[src/rtl/pos_shift_pkg.sv]
// Shared types and helpers for the one-hot position register.
// Optional input synchronizers are enabled with `define POS_SHIFT_SYNC_EN.
package pos_shift_pkg;

  // Largest position count the one-hot helper can build.
  localparam int MAX_POS = 256;

  typedef enum logic [1:0] {
    MV_NONE,
    MV_LEFT,
    MV_RIGHT,
    MV_HOME
  } move_e;

  // Width of a binary position index for n positions (at least 1 bit).
  function automatic int pos_w(input int n);
    return (n <= 2) ? 1 : $clog2(n);
  endfunction

  // One-hot vector with bit idx set; all zeros if idx is out of range.
  function automatic logic [MAX_POS-1:0] onehot_of(input int unsigned idx,
                                                   input int unsigned n);
    logic [MAX_POS-1:0] v;
    v = '0;
    if (idx < n) v = MAX_POS'(1) << idx;
    return v;
  endfunction

endpackage

[src/rtl/pos_shift_reg_edge_rise.sv]
// Single-bit rising-edge detector with its own history flop.
// With `define POS_SHIFT_SYNC_EN the input first passes a 2-flop synchronizer.
module edge_rise
  import pos_shift_pkg::*;
(
  input  logic clk,
  input  logic rst_n,
  input  logic din,
  output logic rise
);

  logic smp;
  logic hist_p0;

`ifdef POS_SHIFT_SYNC_EN
  logic sync_p0;
  logic sync_p1;

  // Two-flop synchronizer for inputs asynchronous to clk.
  always_ff @(posedge clk or negedge rst_n) begin
    if (!rst_n) begin
      sync_p0 <= 1'b0;
      sync_p1 <= 1'b0;
    end else begin
      sync_p0 <= din;
      sync_p1 <= sync_p0;
    end
  end

  assign smp = sync_p1;
`else
  assign smp = din;
`endif

  // History starts at 0 so an input already high at reset release is an edge.
  always_ff @(posedge clk or negedge rst_n) begin
    if (!rst_n) hist_p0 <= 1'b0;
    else        hist_p0 <= smp;
  end

  // ---- stage boundary: edge is combinational from the current sample ----
  assign rise = smp & ~hist_p0;

endmodule

[src/rtl/pos_shift_reg.sv]
// Parametrised one-hot position register stepping left/right on request edges.
// Optional input synchronizers are enabled with `define POS_SHIFT_SYNC_EN.
module pos_shift_reg
  import pos_shift_pkg::*;
#(
  parameter int N_POS    = 4,
  parameter int HOME_POS = 0,
  parameter int WRAP     = 0,
  parameter int CNT_W    = 8
) (
  input  logic                     clk,
  input  logic                     rst_n,
  input  logic                     left,
  input  logic                     right,
  input  logic                     first_pos,
  output logic [N_POS-1:0]         set,
  output logic [$clog2(N_POS)-1:0] pos,
  output logic                     at_min,
  output logic                     at_max,
  output logic                     blocked,
  output logic [CNT_W-1:0]         move_cnt
);

  localparam int               PW       = pos_w(N_POS);
  localparam logic [PW-1:0]    MAX_IDX  = PW'(N_POS - 1);
  localparam logic [PW-1:0]    HOME_IDX = PW'(HOME_POS);
  localparam logic [N_POS-1:0] HOME_SET = N_POS'(onehot_of(HOME_POS, N_POS));
  localparam logic [CNT_W-1:0] CNT_MAX  = {CNT_W{1'b1}};

  logic rise_l;
  logic rise_r;
  logic rise_h;

  edge_rise u_edge_left  (.clk(clk), .rst_n(rst_n), .din(left),      .rise(rise_l));
  edge_rise u_edge_right (.clk(clk), .rst_n(rst_n), .din(right),     .rise(rise_r));
  edge_rise u_edge_home  (.clk(clk), .rst_n(rst_n), .din(first_pos), .rise(rise_h));

  move_e            mv;
  logic [PW-1:0]    pos_p0;
  logic [N_POS-1:0] set_p0;
  logic [CNT_W-1:0] cnt_p0;
  logic             blk_p0;

  logic [PW-1:0]    pos_nxt;
  logic [N_POS-1:0] set_nxt;
  logic [CNT_W-1:0] cnt_nxt;
  logic             blk_nxt;
  logic [N_POS-1:0] dec;
  logic             illegal;
  logic             accept;

  // Priority decode: home wins, simultaneous left+right cancel each other.
  always_comb begin
    mv = MV_NONE;
    if (rise_h)                 mv = MV_HOME;
    else if (rise_l && !rise_r) mv = MV_LEFT;
    else if (rise_r && !rise_l) mv = MV_RIGHT;
  end

  // Next position, blocked pulse and saturating move counter.
  always_comb begin
    pos_nxt = pos_p0;
    cnt_nxt = cnt_p0;
    blk_nxt = 1'b0;
    accept  = 1'b0;
    dec     = N_POS'(onehot_of(32'(pos_p0), N_POS));
    // A set vector that disagrees with pos, or an out-of-range pos, is illegal.
    illegal = (set_p0 != dec) || (dec == '0);
    if (mv == MV_HOME) begin
      pos_nxt = HOME_IDX;
      cnt_nxt = '0;
    end else if (illegal) begin
      pos_nxt = HOME_IDX;
    end else begin
      case (mv)
        MV_RIGHT: begin
          if (pos_p0 == MAX_IDX) begin
            if (WRAP != 0) begin
              pos_nxt = '0;
              accept  = 1'b1;
            end else begin
              blk_nxt = 1'b1;
            end
          end else begin
            pos_nxt = pos_p0 + PW'(1);
            accept  = 1'b1;
          end
        end
        MV_LEFT: begin
          if (pos_p0 == '0) begin
            if (WRAP != 0) begin
              pos_nxt = MAX_IDX;
              accept  = 1'b1;
            end else begin
              blk_nxt = 1'b1;
            end
          end else begin
            pos_nxt = pos_p0 - PW'(1);
            accept  = 1'b1;
          end
        end
        default: ;
      endcase
    end
    if (accept && (cnt_p0 != CNT_MAX)) cnt_nxt = cnt_p0 + CNT_W'(1);
    set_nxt = N_POS'(onehot_of(32'(pos_nxt), N_POS));
  end

  // ---- stage boundary: position state registers ----
  // pos and set load together so the one-hot never lags the index.
  always_ff @(posedge clk or negedge rst_n) begin
    if (!rst_n) begin
      pos_p0 <= HOME_IDX;
      set_p0 <= HOME_SET;
      cnt_p0 <= '0;
      blk_p0 <= 1'b0;
    end else begin
      pos_p0 <= pos_nxt;
      set_p0 <= set_nxt;
      cnt_p0 <= cnt_nxt;
      blk_p0 <= blk_nxt;
    end
  end

  assign set      = set_p0;
  assign pos      = pos_p0;
  assign at_min   = (pos_p0 == '0);
  assign at_max   = (pos_p0 == MAX_IDX);
  assign blocked  = blk_p0;
  assign move_cnt = cnt_p0;

endmodule

[config.mk]
export PLATFORM = ihp-sg13g2
export DESIGN_NAME = pos_shift_reg
export DESIGN_NICKNAME = d
export VERILOG_FILES = /design/src/rtl/pos_shift_pkg.sv /design/src/rtl/pos_shift_reg_edge_rise.sv /design/src/rtl/pos_shift_reg.sv
export SDC_FILE = /design/constraint.sdc
export NUM_CORES = 1
export LEC_CHECK = 0
export ABC_AREA = 1
export BUFFER_PORTS_ARGS = -buffer_cell sg13g2_buf_2
export CAP_MARGIN = 10
export CORE_AREA = 18 18 81 84
export DETAILED_ROUTE_END_ITERATION = 12
export DIE_AREA = 0 0 99 102
export GPL_ROUTABILITY_DRIVEN = 1
export PLACE_DENSITY = 0.66
export SETUP_SLACK_MARGIN = 0.4
export SLEW_MARGIN = 10
export SYNTH_ARGS = -nofsm -noshare
export SYNTH_HDL_FRONTEND = slang
export SYNTH_HIERARCHICAL = 1
export SYNTH_SLANG_ARGS = --single-unit
export TNS_END_PERCENT = 30
[constraint.sdc]
create_clock -name clk -period 3.6 [get_ports clk]
set_clock_uncertainty 0.05 [all_clocks]
set_input_delay 0.36 -clock clk [delete_from_list [all_inputs] [get_ports clk]]
set_output_delay 0.36 -clock clk [all_outputs]
set_load 0.02 [all_outputs]
[ihp-sg13g2_excerpts/config.mk]
# From ihp-sg13g2/config.mk (excerpt)
# A value set with ?= is a default, which the design's own settings replace.
export DONT_USE_CELLS += \
sg13g2_lgcp_1 \
sg13g2_sighold \
sg13g2_slgcp_1 \
sg13g2_dfrbp_2
export MIN_ROUTING_LAYER    ?= Metal2
export MAX_ROUTING_LAYER    ?= Metal5
[ihp-sg13g2_excerpts/tech.lef]
# From ihp-sg13g2/lef/sg13g2_tech.lef (excerpt)
LAYER Metal2
  TYPE ROUTING ;
  DIRECTION VERTICAL ;
  PITCH 0.48 ;
  WIDTH 0.20 ;
END Metal2
LAYER Metal3
  TYPE ROUTING ;
  DIRECTION HORIZONTAL ;
  PITCH 0.42 ;
  WIDTH 0.20 ;
END Metal3
LAYER Metal4
  TYPE ROUTING ;
  DIRECTION VERTICAL ;
  PITCH 0.48 ;
  WIDTH 0.20 ;
END Metal4
LAYER Metal5
  TYPE ROUTING ;
  DIRECTION HORIZONTAL ;
  PITCH 0.42 ;
  WIDTH 0.20 ;
END Metal5
# From ihp-sg13g2/lef/sg13g2_stdcell.lef (excerpt)
SITE CoreSite
  CLASS CORE ;
  SIZE 0.48 BY 3.78 ;
END CoreSite
[ihp-sg13g2_excerpts/setRC.tcl]
# From ihp-sg13g2/setRC.tcl (excerpt)
# Resistance in kohm and capacitance in pF, per um of wire. Final timing uses extracted values instead.
set_layer_rc -layer Metal2 -resistance 2.53519E-03 -capacitance 1.69121E-04
set_layer_rc -layer Metal3 -resistance 1.54329E-03 -capacitance 1.82832E-04
set_layer_rc -layer Metal4 -resistance 6.31424E-04 -capacitance 1.66454E-04
set_layer_rc -layer Metal5 -resistance 6.84051E-04 -capacitance 8.57431E-05
set_wire_rc -signal -resistance 2.07259E-03 -capacitance 1.73072E-04
set_wire_rc -clock -resistance 2.48603E-03 -capacitance 1.44812E-04
[ihp-sg13g2_excerpts/cells.lib]
/* An excerpt, not the whole library; the values are those that the flow read. Cells: for some kinds
   of gate, the type with the most instances after synthesis of the first run. It also covers part
   of the worst setup path after layout of the first run. Delay tables are given for some arcs of
   that path. Everything else is left out. */
/* ihp-sg13g2/lib/sg13g2_stdcell_typ_1p20V_25C.lib */
library (sg13g2_stdcell_typ_1p20V_25C) {
  delay_model : table_lookup;
  capacitive_load_unit (1,pf);
  leakage_power_unit : "1pW";
  time_unit : "1ns";
  voltage_unit : "1V";
  nom_temperature : 25;
  nom_voltage : 1.2;
  operating_conditions (sg13g2_stdcell_typ_1p20V_25C) {
    process : 1;
    temperature : 25;
    voltage : 1.2;
  }
  lu_table_template (TIMING_DELAY_7x7ds1) {
    variable_1 : input_net_transition;
    variable_2 : total_output_net_capacitance;
  }
  cell (sg13g2_dfrbpq_1) {
    area : 48.9888;
    cell_leakage_power : 510.516;
    pin (Q) {
      direction : "output";
      function : "IQ";
      timing () {
        related_pin : "CLK";
        timing_sense : non_unate;
        timing_type : rising_edge;
        cell_rise (TIMING_DELAY_7x7ds1) {
          index_1 ("0.0186, 0.0966, 0.174, 0.3294, 0.6408, 1.263, 2.5074");
          index_2 ("0.001, 0.0234, 0.039, 0.0648, 0.108, 0.18, 0.3");
          values ( \
            "0.156312, 0.221556, 0.264872, 0.336742, 0.456284, 0.655461, 0.98727", \
            "0.193883, 0.259702, 0.303134, 0.374646, 0.494267, 0.693571, 1.02603", \
            "0.219552, 0.28525, 0.328671, 0.400172, 0.519756, 0.718981, 1.05283", \
            "0.258003, 0.323679, 0.367198, 0.438686, 0.558207, 0.75734, 1.0894", \
            "0.313349, 0.378983, 0.422406, 0.494019, 0.613563, 0.812697, 1.14462", \
            "0.389671, 0.455303, 0.498808, 0.570266, 0.689911, 0.889149, 1.22102", \
            "0.492522, 0.55849, 0.601935, 0.673454, 0.793027, 0.992345, 1.32417" \
          );
        }
      }
    }
    pin (CLK) {
      direction : "input";
      capacitance : 0.00276968;
    }
    pin (D) {
      direction : "input";
      capacitance : 0.00141962;
    }
    pin (RESET_B) {
      direction : "input";
      capacitance : 0.00508666;
    }
    ff (IQ,IQN) {
      clear : "RESET_B'";
      clocked_on : "CLK";
      next_state : "D";
    }
  }
  cell (sg13g2_inv_1) {
    area : 5.4432;
    cell_leakage_power : 63.0032;
    pin (Y) {
      direction : "output";
      function : "!(A)";
    }
    pin (A) {
      direction : "input";
      capacitance : 0.00286745;
    }
  }
  cell (sg13g2_nand2_1) {
    area : 7.2576;
    cell_leakage_power : 81.2456;
    pin (Y) {
      direction : "output";
      function : "!(A*B)";
      timing () {
        related_pin : "A";
        timing_sense : negative_unate;
        timing_type : combinational;
        cell_rise (TIMING_DELAY_7x7ds1) {
          index_1 ("0.0186, 0.0966, 0.174, 0.3294, 0.6408, 1.263, 2.5074");
          index_2 ("0.001, 0.0234, 0.039, 0.0648, 0.108, 0.18, 0.3");
          values ( \
            "0.022718, 0.0868603, 0.130096, 0.20142, 0.320847, 0.520133, 0.85146", \
            "0.0437056, 0.129513, 0.174291, 0.246105, 0.365471, 0.565524, 0.89649", \
            "0.0541793, 0.163308, 0.213434, 0.287968, 0.407899, 0.606988, 0.938816", \
            "0.0673349, 0.215685, 0.278617, 0.36541, 0.493274, 0.695091, 1.0268", \
            "0.0822709, 0.29173, 0.37664, 0.49014, 0.644312, 0.865312, 1.20561", \
            "0.0964593, 0.388683, 0.511224, 0.665425, 0.871485, 1.1448, 1.53076", \
            "0.10454, 0.507495, 0.681373, 0.905076, 1.19194, 1.56387, 2.05647" \
          );
        }
      }
    }
    pin (A) {
      direction : "input";
      capacitance : 0.00288593;
    }
    pin (B) {
      direction : "input";
      capacitance : 0.00297812;
    }
  }
  cell (sg13g2_nor3_2) {
    area : 16.3296;
    pin (Y) {
      direction : "output";
      function : "!(A+B+C)";
      timing () {
        related_pin : "C";
        timing_sense : negative_unate;
        timing_type : combinational;
        cell_rise (TIMING_DELAY_7x7ds1) {
          index_1 ("0.0186, 0.0966, 0.174, 0.3294, 0.6408, 1.263, 2.5074");
          index_2 ("0.001, 0.0468, 0.078, 0.1296, 0.216, 0.36, 0.6");
          values ( \
            "0.0462979, 0.253526, 0.390759, 0.617562, 0.997037, 1.62928, 2.68308", \
            "0.0695274, 0.282839, 0.420789, 0.648393, 1.02916, 1.66096, 2.71514", \
            "0.0837911, 0.313448, 0.451341, 0.678827, 1.05892, 1.69223, 2.74592", \
            "0.103388, 0.372808, 0.514885, 0.74282, 1.1224, 1.75539, 2.80949", \
            "0.131708, 0.469908, 0.631673, 0.872589, 1.25616, 1.88833, 2.94145", \
            "0.171893, 0.606864, 0.806901, 1.08925, 1.50625, 2.1514, 3.20189", \
            "0.229713, 0.794729, 1.05377, 1.40776, 1.91268, 2.63493, 3.73142" \
          );
        }
      }
    }
    pin (A) {
      direction : "input";
      capacitance : 0.00575969;
    }
    pin (B) {
      direction : "input";
      capacitance : 0.0057518;
    }
    pin (C) {
      direction : "input";
      capacitance : 0.00557185;
    }
  }
}
Cells and area after synthesis of the first run, for the excerpt's cell types:

Instances and area
* nand2_1: count 26, area 188.7 um2
* dfrbpq_1: count 18, area 881.8 um2
* inv_1: count 10, area 54.4 um2
* nor3_2: count 1, area 16.3 um2
* other types (17): count 54, area 518.8 um2
* total: count 109, area 1660.1 um2

Worst setup path after layout of the first run, arc by arc:

Loads are pin plus wire capacitance. Wire resistance can move a delay away from a plain table lookup.

* path type: register -> register
* clock arrival at the launching flip-flop: 0.1819 ns

Arc by arc
* dfrbpq_1: timing arc CLK -> Q, edges rise -> rise, input wire delay 0.0000 ns, slew at the input 0.0526 ns, load 0.0305 pF, arc delay 0.2575 ns, output arrival 0.4394 ns
* nand3_1: timing arc B -> Y, edges rise -> fall, input wire delay 0.0005 ns, slew at the input 0.1292 ns, load 0.0214 pF, arc delay 0.2227 ns, output arrival 0.6626 ns
* nor3_2: timing arc C -> Y, edges fall -> rise, input wire delay 0.0003 ns, slew at the input 0.2013 ns, load 0.0220 pF, arc delay 0.1957 ns, output arrival 0.8586 ns
* nand4_1: timing arc A -> Y, edges rise -> fall, input wire delay 0.0003 ns, slew at the input 0.1863 ns, load 0.0256 pF, arc delay 0.3251 ns, output arrival 1.1841 ns
* nand2_2: timing arc A -> Y, edges fall -> rise, input wire delay 0.0004 ns, slew at the input 0.3117 ns, load 0.0328 pF, arc delay 0.1626 ns, output arrival 1.3470 ns
* nand3_1: timing arc A -> Y, edges rise -> fall, input wire delay 0.0002 ns, slew at the input 0.1376 ns, load 0.0039 pF, arc delay 0.0982 ns, output arrival 1.4455 ns
* nand2_1: timing arc A -> Y, edges fall -> rise, input wire delay 0.0000 ns, slew at the input 0.0748 ns, load 0.0033 pF, arc delay 0.0460 ns, output arrival 1.4915 ns

* arrival: 1.4915 ns
* required time: 3.6182 ns
* slack: 2.1267 ns

==> flow_summary_export.csv, run 1 <==
group,metric,value,unit
die,die_area,0.0101,mm^2
drt,drc,0,
synth,ys_ff_latch,18,
synth,synthCells,109,
synth,ys_seq_area_share,53.1,%
clock_tree,clockBufferDepth,2,
layout,utilization,48.1,%
placement,place.gp.congestion,0.470,
clock_tree,htreeDepth,2,
global_route,grt_pass1_vias,800,
global_route,gr-total-overflow,0,
global_route,grt_pass1_wl,4720,um
placement,portBuffers,21,
timing,fin_setup_tns,0,ps
layout,n_antenna_cell,0,
setup_path,worstPathArrival,1490,ps
power_and_ir_drop,powerDensity,290,mW/mm^2
synth,synthesis.area,0.00166,mm^2
timing,clock.fmax,679,MHz
clock_tree,cts_tree,"done",
die,tap_cells,0,
worst_hold_path,hold_class,"in2reg",
global_route,antenna_found_initial,0,
layout,final_layout_size_suffix_gt1_share,25.7,%
setup_path,critPathCaptureType,"register",
timing,finalCritPeriodShare,40.9,%
timing,slew_viol_final,0,
die,start_util,41.4,%
setup_path,cp_max_fo,8,
timing,worst_pin_slew,312,ps
timing,hold_viol,0,
timing,fanout_violations,0,
die,die_y,102,um
layout,final_nets,145,
setup_path,crit_path_start,"move_cnt[0]$_DFFE_PN0P_",
timing,min_period,1470,ps
drt,detail_route.wl_per_cell,20.4,um
synth,ys_types,21,
drt,detail_route.iter0.violations,29,
layout,syn_to_final_growth,16.2,%
setup_path,r2r_start,"move_cnt[0]$_DFFE_PN0P_",
global_route,grtUsageTotal,4.41,%
synth,synthesis.nets,114,
die,die-width,99,um
drt,first_pass_iters,4,
timing,maxSlewHeadroom,87.6,%
synth,yosysWarnings,6,
clock_tree,cts.sinks,18,
drt,wl,2860,um
clock_tree,clk_pin_slew_worst_paths,70,ps
clock_tree,cts_hold_buf,0,
power_and_ir_drop,irDropWorstVdd,2.13,mV
clock_tree,cts-root-buf,"buf_2",
global_route,grt_max_degree,9,
clock_tree,post_cts_resized,0,
setup_path,start_kind,"register",
drt,num_vias,769,
die,ios,22,
power_and_ir_drop,total_power,0.559,mW
placement,dpl.hpwl,2200,um
worst_hold_path,hold_path_startpoint,"first_pos",
drt,drt-vias-per-instance,5.49,
timing,rsz0062_at_grt,"no",
power_and_ir_drop,p_leak,135,nW
clock_tree,postCtsSetupBuffers,0,
die,core_area,0.00401,mm^2
setup_path,crit_type,"reg2reg",
drt,ant_nets,0,
run_status,status,"completed",
clock_tree,cts_buffers,5,
synth,avgSynthCellArea,15.2,um^2
die,rows,17,
clock_tree,insertion_delay,190,ps
setup_path,cp.required,3620,ps
run,drv_cap,0,
timing,final-setup-viol-count,0,
final cells by class:
| type | instances | area (um^2) |
|---|---|---|
| inverters | 14 | 83.5 |
| clock inverters | 2 | 10.9 |
| fillers | 255 | 2080 |
| repair buffers | 24 | 212 |
| multi-input cells | 77 | 695 |
| clock buffers | 5 | 45.4 |
| flip-flops and latches | 18 | 882 |
cells in the mapped netlist, drive strengths merged:
master | instances | area [um^2]
a21oi | 4 | 36.3
a22oi | 3 | 32.5
and2 | 2 | 18.1
dfrbpq | 18 | 882
inv | 14 | 83.5
nand2 | 27 | 200
nand2b | 2 | 18.1
nand3 | 15 | 136
nand3b | 2 | 25.4
nand4 | 1 | 10.9
nor2 | 9 | 76.2
nor2b | 4 | 39.9
nor3 | 2 | 25.4
o21ai | 2 | 18.1
xnor2 | 2 | 29.0
xor2 | 2 | 29.0
registers in the layout, summed over array words and instances, names as in the netlist:
register	count
u_edge_right/hist_p0	1
pos	2
move_cnt	8
blocked	1
u_edge_left/hist_p0	1
set	4
u_edge_home/hist_p0	1
worst max-delay path, stage by stage (launching register included):
cell and delay [ps]:
dfrbpq_1 260, nand3_1 220, nor3_2 200, nand4_1 330, nand2_2 160, nand3_1 100, nand2_1 50
power breakdown:
part / switching [mW] / internal [mW]
logic: 0.0945 / 0.0551
registers: 0.0206 / 0.314
clock network: 0.0451 / 0.0293
total: 0.160 / 0.398
through the flow:
stage	hold WS, ps	setup slack, ps	area [um^2]	std cells
global route	181	1950	1930	140
detailed placement	261	2050	1870	133
CTS	203	2140	1930	140
finish	208	2130	1930	140
floorplan	292	2290	1660	109
global placement	257	2110	1870	133
worst paths after layout:
| kind | slack (ps) | depth (start not counted) | endpoint |
|---|---|---|---|
| setup reg to reg | 2130 | 6 | move_cnt[2]$_DFFE_PN0P_ |
| max in group asynchronous | 2910 | 2 | move_cnt[1]$_DFFE_PN0P_ |
| setup / recovery | 2130 | 6 | move_cnt[2]$_DFFE_PN0P_ |
| hold / removal | 210 | 1 | u_edge_home/hist_p0$_DFF_PN0_ |
| hold reg to reg | 290 | 2 | move_cnt[3]$_DFFE_PN0P_ |
| min in group asynchronous | 290 | 1 | move_cnt[7]$_DFFE_PN0P_ |
placed cells by master, fill, tap and decap left out, drive strengths merged, types with 3 or more instances in the layout:
cell    instances
nor2b           4
buf            29
a22oi           3
inv            16
a21oi           4
dfrbpq         18
nand3          15
nand2          27
nor2            9
cell families (layout without fill, tap and decap cells):
| group | after synthesis | in the layout | synth area share, % |
|---|---|---|---|
| xor+xnor | 4 | 4 | 3.50 |
| compound gates | 9 | 9 | 5.24 |
| buf+inv | 14 | 45 | 5.03 |
| simple gates | 64 | 64 | 33.1 |
| flops | 18 | 18 | 53.1 |
routing by layer:
layer	global-route usage, %	up-vias	wire length (um)
Metal4	0	0	47
Metal2	11.4	321	1620
Metal1	-	428	-
Metal3	6.73	20	1190
Metal5	0	-	0
No activity file was read; power rests on OpenSTA's default activity.
==> run 2, diff against run 1 <==
==> constraint.sdc (replaced) <==
create_clock -name clk -period 1.4 [get_ports clk]
set_clock_uncertainty 0.05 [all_clocks]
set_input_delay 0.14 -clock clk [delete_from_list [all_inputs] [get_ports clk]]
set_output_delay 0.14 -clock clk [all_outputs]
set_load 0.02 [all_outputs]
==> run 2 against run 1 <==
Against the previous run:
- die area stayed put
- sequential share of layout area shrank 4.9 points
- final area increased by 13%
- critical path type unchanged
==> flow_summary_export.csv, run 2 (synthesized netlist as in run 1, its figures left out) <==
group,metric,value,unit
timing,min_period,1110,ps
global_route,grt_max_degree,9,
worst_hold_path,hold_class,"in2async",
power_and_ir_drop,powerDensity,708,mW/mm^2
clock_tree,clockBufferDepth,2,
drt,detail_route.iter0.violations,39,
layout,final_nets,163,
die,die_y,102,um
timing,finalCritPeriodShare,79.4,%
die,die-width,99,um
run,drv_cap,0,
setup_path,start_kind,"register",
placement,placed_cells,136,
placement,place.gp.congestion,0.455,
clock_tree,htreeDepth,2,
die,start_util,41.4,%
placement,dpl.hpwl,2340,um
layout,final_layout_size_suffix_gt1_share,39.2,%
timing,worst_pin_slew,224,ps
setup_path,cp_max_fo,8,
drt,drt-vias-per-instance,5.47,
setup_path,cp_common_cell,"nand2_2",
setup_path,crit_path_top_delay_cell,"dfrbpq_2",
placement,postPlaceCellArea,0.00190,mm^2
clock_tree,clk_pin_slew_worst_paths,60,ps
die,rows,17,
setup_path,critPathTopFamily,"simple AND/OR/NAND/NOR gates",
die,core_area,0.00401,mm^2
timing,fin_setup_tns,0,ps
setup_path,cp.required,1430,ps
clock_tree,cts.sinks,18,
layout,instances_no_fill,158,
die,tap_cells,0,
timing,maxSlewHeadroom,91.1,%
layout,final_cell_mix,"buf_2 (29), nand2_1 (16), nand3_1 (15), buf_1 (14), dfrbpq_1 (13)",
setup_path,path_cells,"inv_4 > nand2_2 > buf_1 > nand2_2 > nand2_2 > nor2b_2 > nand2_2 > nand3_1 > nand2_1",
global_route,grt_pass1_vias,891,
drt,wl,3230,um
global_route,antenna_found_initial,0,
clock_tree,cts_tree,"done",
layout,n_antenna_cell,0,
drt,num_vias,864,
global_route,grt_pass1_wl,5340,um
die,die_area,0.0101,mm^2
die,ios,22,
power_and_ir_drop,irDropWorstVdd,5.18,mV
drt,ant_nets,0,
layout,layout_commonest_cell,"buf_2",
timing,hold_viol,0,
layout,final_cell_area,0.00218,mm^2
setup_path,critPathCaptureType,"register",
power_and_ir_drop,p_leak,124,nW
timing,rsz0062_at_grt,"yes",
layout,largest_reg_flops,8,
setup_path,max_stage_delay,240,ps
setup_path,worstPathArrival,1140,ps
timing,slew_viol_final,0,
drt,first_pass_iters,4,
placement,portBuffers,21,
global_route,grtUsageTotal,5.02,%
clock_tree,insertion_delay,190,ps
timing,fanout_violations,0,
timing,clock.fmax,900,MHz
layout,syn_to_final_growth,31.5,%
layout,fillerInstances,239,
setup_path,cp_num_buf_inv,2,
clock_tree,cts-root-buf,"buf_2",
timing,final-setup-viol-count,0,
drt,drc,0,
power_and_ir_drop,total_power,1.55,mW
drt,detail_route.wl_per_cell,20.4,um
run_status,status,"completed",
setup_path,crit_type,"reg2reg",
global_route,gr-total-overflow,0,
clock_tree,cts_buffers,5,
## run 2: path summary, 6_finish.rpt
kind / cells past startpoint / end / slack [ps] / startpoint
max: 9 / move_cnt[1]$_DFFE_PN0P_ / 290 / pos[1]$_DFF_PN0_
min: 1 / u_edge_home/hist_p0$_DFF_PN0_ / 80 / rst_n
max reg2reg: 9 / move_cnt[1]$_DFFE_PN0P_ / 290 / pos[1]$_DFF_PN0_
min reg2reg: 2 / move_cnt[4]$_DFFE_PN0P_ / 260 / move_cnt[4]$_DFFE_PN0P_
max in group asynchronous: 2 / move_cnt[0]$_DFFE_PN0P_ / 930 / rst_n
min in group clk: 2 / move_cnt[4]$_DFFE_PN0P_ / 260 / move_cnt[4]$_DFFE_PN0P_
## run 2: final cells by class
class | count | area, um^2 | area share, %
flip-flops and latches | 18 | 891 | 40.8
multi-input cells | 77 | 746 | 34.2
repair buffers | 42 | 392 | 18.0
inverters | 14 | 98.0 | 4.49
clock buffers | 5 | 45.4 | 2.08
clock inverters | 2 | 10.9 | 0.499
## run 2: metrics by stage
| step | hold slack, ps | setup slack (ps) | util (%) |
|---|---|---|---|
| after detailed placement | 193 | 120 | 47.4 |
| final | 80.5 | 289 | 54.4 |
| after CTS | 74.0 | 315 | 53.7 |
| after floorplan | 122 | 165 | - |
| after global routing | 52.1 | 216 | 54.4 |
| after global placement | 192 | 145 | 47.4 |
## run 2: where the power goes
group	total, mW	internal [mW]	switching (mW)
Combinational	0.489	0.198	0.291
Clock	0.186	0.0751	0.111
Sequential	0.870	0.817	0.0537
## run 2: repair_timing
action | 4_1_cts | 5_1_grt
hold buffers | 3 | 0
pin swaps | 10 | 6
gates resized for setup | 19 | 5
setup buffers | 10 | 2
endpoints found under the setup margin | 15 | 16
hold endpoints to repair | 3 | 0
## run 2: per-layer routing
layer   wire length (um)  share of wire, %  GRT usage [%]
Metal5                 0                 0              0
Metal4                46               1.4              0
Metal3              1240                39           6.87
Metal2              1940                60           13.9
==> run 3, diff against run 2 <==
==> constraint.sdc (replaced) <==
create_clock -name clk -period 1.1 [get_ports clk]
set_clock_uncertainty 0.05 [all_clocks]
set_input_delay 0.11 -clock clk [delete_from_list [all_inputs] [get_ports clk]]
set_output_delay 0.11 -clock clk [all_outputs]
set_load 0.02 [all_outputs]
==> run 3 against run 2 <==
Against the previous run:
- the flow now finishes with violations (setup timing)
- combinational power grew 120%
- register-to-register slack lost 300 ps
- wire length increased by 10%
- maximum frequency shrank 0.45%
- hold slack got worse by 40 ps
- worst setup slack worse by 300 ps
- flip-flop and latch count stayed put
- first-iteration DRC count rose by 79%
- total power increased by 58%
- critical path depth rose by 1
- non-clock buffer count rose by 17
- critical path type unchanged
- critical endpoint is now move_cnt[4]$_DFFE_PN0P_
- largest cell class unchanged
- largest power group unchanged
==> flow_summary_export.csv, run 3 (synthesized netlist as in run 1, its figures left out) <==
group,metric,value,unit
drt,wl_metal2,2100,um
setup_path,crit_type,"reg2reg",
layout,layout_commonest_cell,"buf_2",
setup_path,cp_max_fo,8,
run,drv_cap,0,
die,core_area,0.00401,mm^2
clock_tree,insertion_delay,200,ps
drt,first_pass_iters,4,
global_route,grt_pass1_wl,5590,um
layout,n_antenna_cell,0,
setup_path,cp.required,1140,ps
timing,worst_pin_slew,248,ps
setup_path,critPathCaptureType,"register",
die,die_y,102,um
setup_path,r2r_start,"pos[1]$_DFF_PN0_",
die,tap_cells,0,
placement,place_ws,-27.8,ps
setup_path,worstReg2RegEnd,"move_cnt[4]$_DFFE_PN0P_",
setup_path,ff2ff_path_depth,10,
layout,final_nets,180,
power_and_ir_drop,powerDensity,950,mW/mm^2
run_status,status,"complete, but fails checks",
drt,metal4_length,113,um
power_and_ir_drop,p_leak,115,nW
drt,drc,0,
clock_tree,cts.sinks,18,
global_route,gr-total-overflow,0,
timing,fin_setup_tns,-71.9,ps
global_route,grt_max_degree,9,
timing,clock.fmax,896,MHz
layout,largest_reg_flops,8,
drt,metal3RoutedLength,1350,um
setup_path,crit_path_start,"pos[1]$_DFF_PN0_",
timing,final-setup-viol-count,10,
drt,drt-vias-per-instance,5.46,
clock_tree,htreeDepth,2,
layout,final_cell_mix,"buf_2 (25), buf_1 (22), nand2_1 (17), nand3_1 (15), buf_8 (12)",
placement,dpl.hpwl,2370,um
setup_path,worstPathArrival,1150,ps
die,die_area,0.0101,mm^2
clock_tree,cts_buffers,5,
timing,fanout_violations,0,
timing,hold_viol,0,
die,start_util,41.4,%
drt,wl,3560,um
timing,rsz0062_at_grt,"yes",
layout,syn_to_final_growth,54.5,%
drt,num_vias,956,
timing,maxSlewHeadroom,90.1,%
drt,ant_nets,0,
power_and_ir_drop,irDropWorstVdd,8.77,mV
timing,min_period,1120,ps
setup_path,start_kind,"register",
placement,portBuffers,21,
clock_tree,clk_pin_slew_worst_paths,60,ps
timing,fin_ws,-16.0,ps
setup_path,rrSetupSlack,-20,ps
clock_tree,cts-root-buf,"buf_2",
layout,final_layout_size_suffix_gt1_share,44.0,%
global_route,antenna_found_initial,0,
timing,finalCritPeriodShare,101,%
drt,detail_route.wl_per_cell,20.3,um
worst_hold_path,hold_class,"in2async",
placement,place.gp.congestion,0.458,
timing,whs,40.5,ps
run_status,violations,"setup timing",
global_route,grtUsageTotal,5.12,%
die,die-width,99,um
clock_tree,cts_tree,"done",
power_and_ir_drop,total_power,2.44,mW
clock_tree,clockBufferDepth,2,
die,ios,22,
die,rows,17,
drt,detail_route.iter0.violations,70,
global_route,grt_pass1_vias,930,
timing,slew_viol_final,0,
[run 3: cell count changes in the layout (fill, tap and decap cells not counted), sizes merged]
cell  before  now
buf       44   61
[run 3: area by class of cell]
class | count | area, um^2
timing repair buffer | 59 | 764
clock buffer | 5 | 45.4
clock inverter | 2 | 10.9
multi-input combinational | 77 | 751
inverter | 14 | 94.3
fill | 198 | 1440
sequential | 18 | 900
[run 3: how the worst max path moves through the flow]
stage	endpoint
floorplan	move_cnt[5]$_DFFE_PN0P_
global placement	move_cnt[3]$_DFFE_PN0P_
detailed placement	move_cnt[6]$_DFFE_PN0P_
CTS	move_cnt[4]$_DFFE_PN0P_
global route	set[0]$_DFF_PN1_
finish	move_cnt[4]$_DFFE_PN0P_
[run 3: power breakdown]
group / internal [mW] / switching [mW] / total (mW)
combinational: 0.607 / 0.484 / 1.09
clock: 0.0958 / 0.153 / 0.249
sequential: 1.04 / 0.0584 / 1.10
[run 3: worst max-delay path, stage by stage (launching register included)]
cell	delay [ps]
dfrbpq_2	210
inv_1	100
nand2_2	90
nand2_2	40
nand2_2	50
nor2_2	80
nand2_2	70
nor2b_2	80
nand2_2	130
nand3_1	70
nand2_1	50
[run 3: layer usage]
| layer | vias to the layer above | GRT usage (%) | part of all wire [%] |
|---|---|---|---|
| Metal1 | 496 | - | - |
| Metal5 | - | 0 | 0 |
| Metal3 | 28 | 7.28 | 38 |
| Metal4 | 0 | 0 | 3.2 |
| Metal2 | 432 | 13.9 | 59 |
[run 3: metrics by stage]
step | utilization (%) | std cells | cell area, um^2
2_1_floorplan | - | 109 | 1670
3_3_place_gp | 49.5 | 148 | 1990
3_5_place_dp | 49.5 | 148 | 1990
4_1_cts | 55.7 | 171 | 2240
5_1_grt | 64.0 | 175 | 2570
6_report | 64.0 | 175 | 2570
[run 3: repair_timing]
item,in CTS,in global routing
gates resized for setup,15,41
gates cloned,0,0
hold buffers,3,0
setup buffers,13,4
endpoints found under the hold margin,3,0
pin swaps,10,11
setup endpoints to repair,25,31
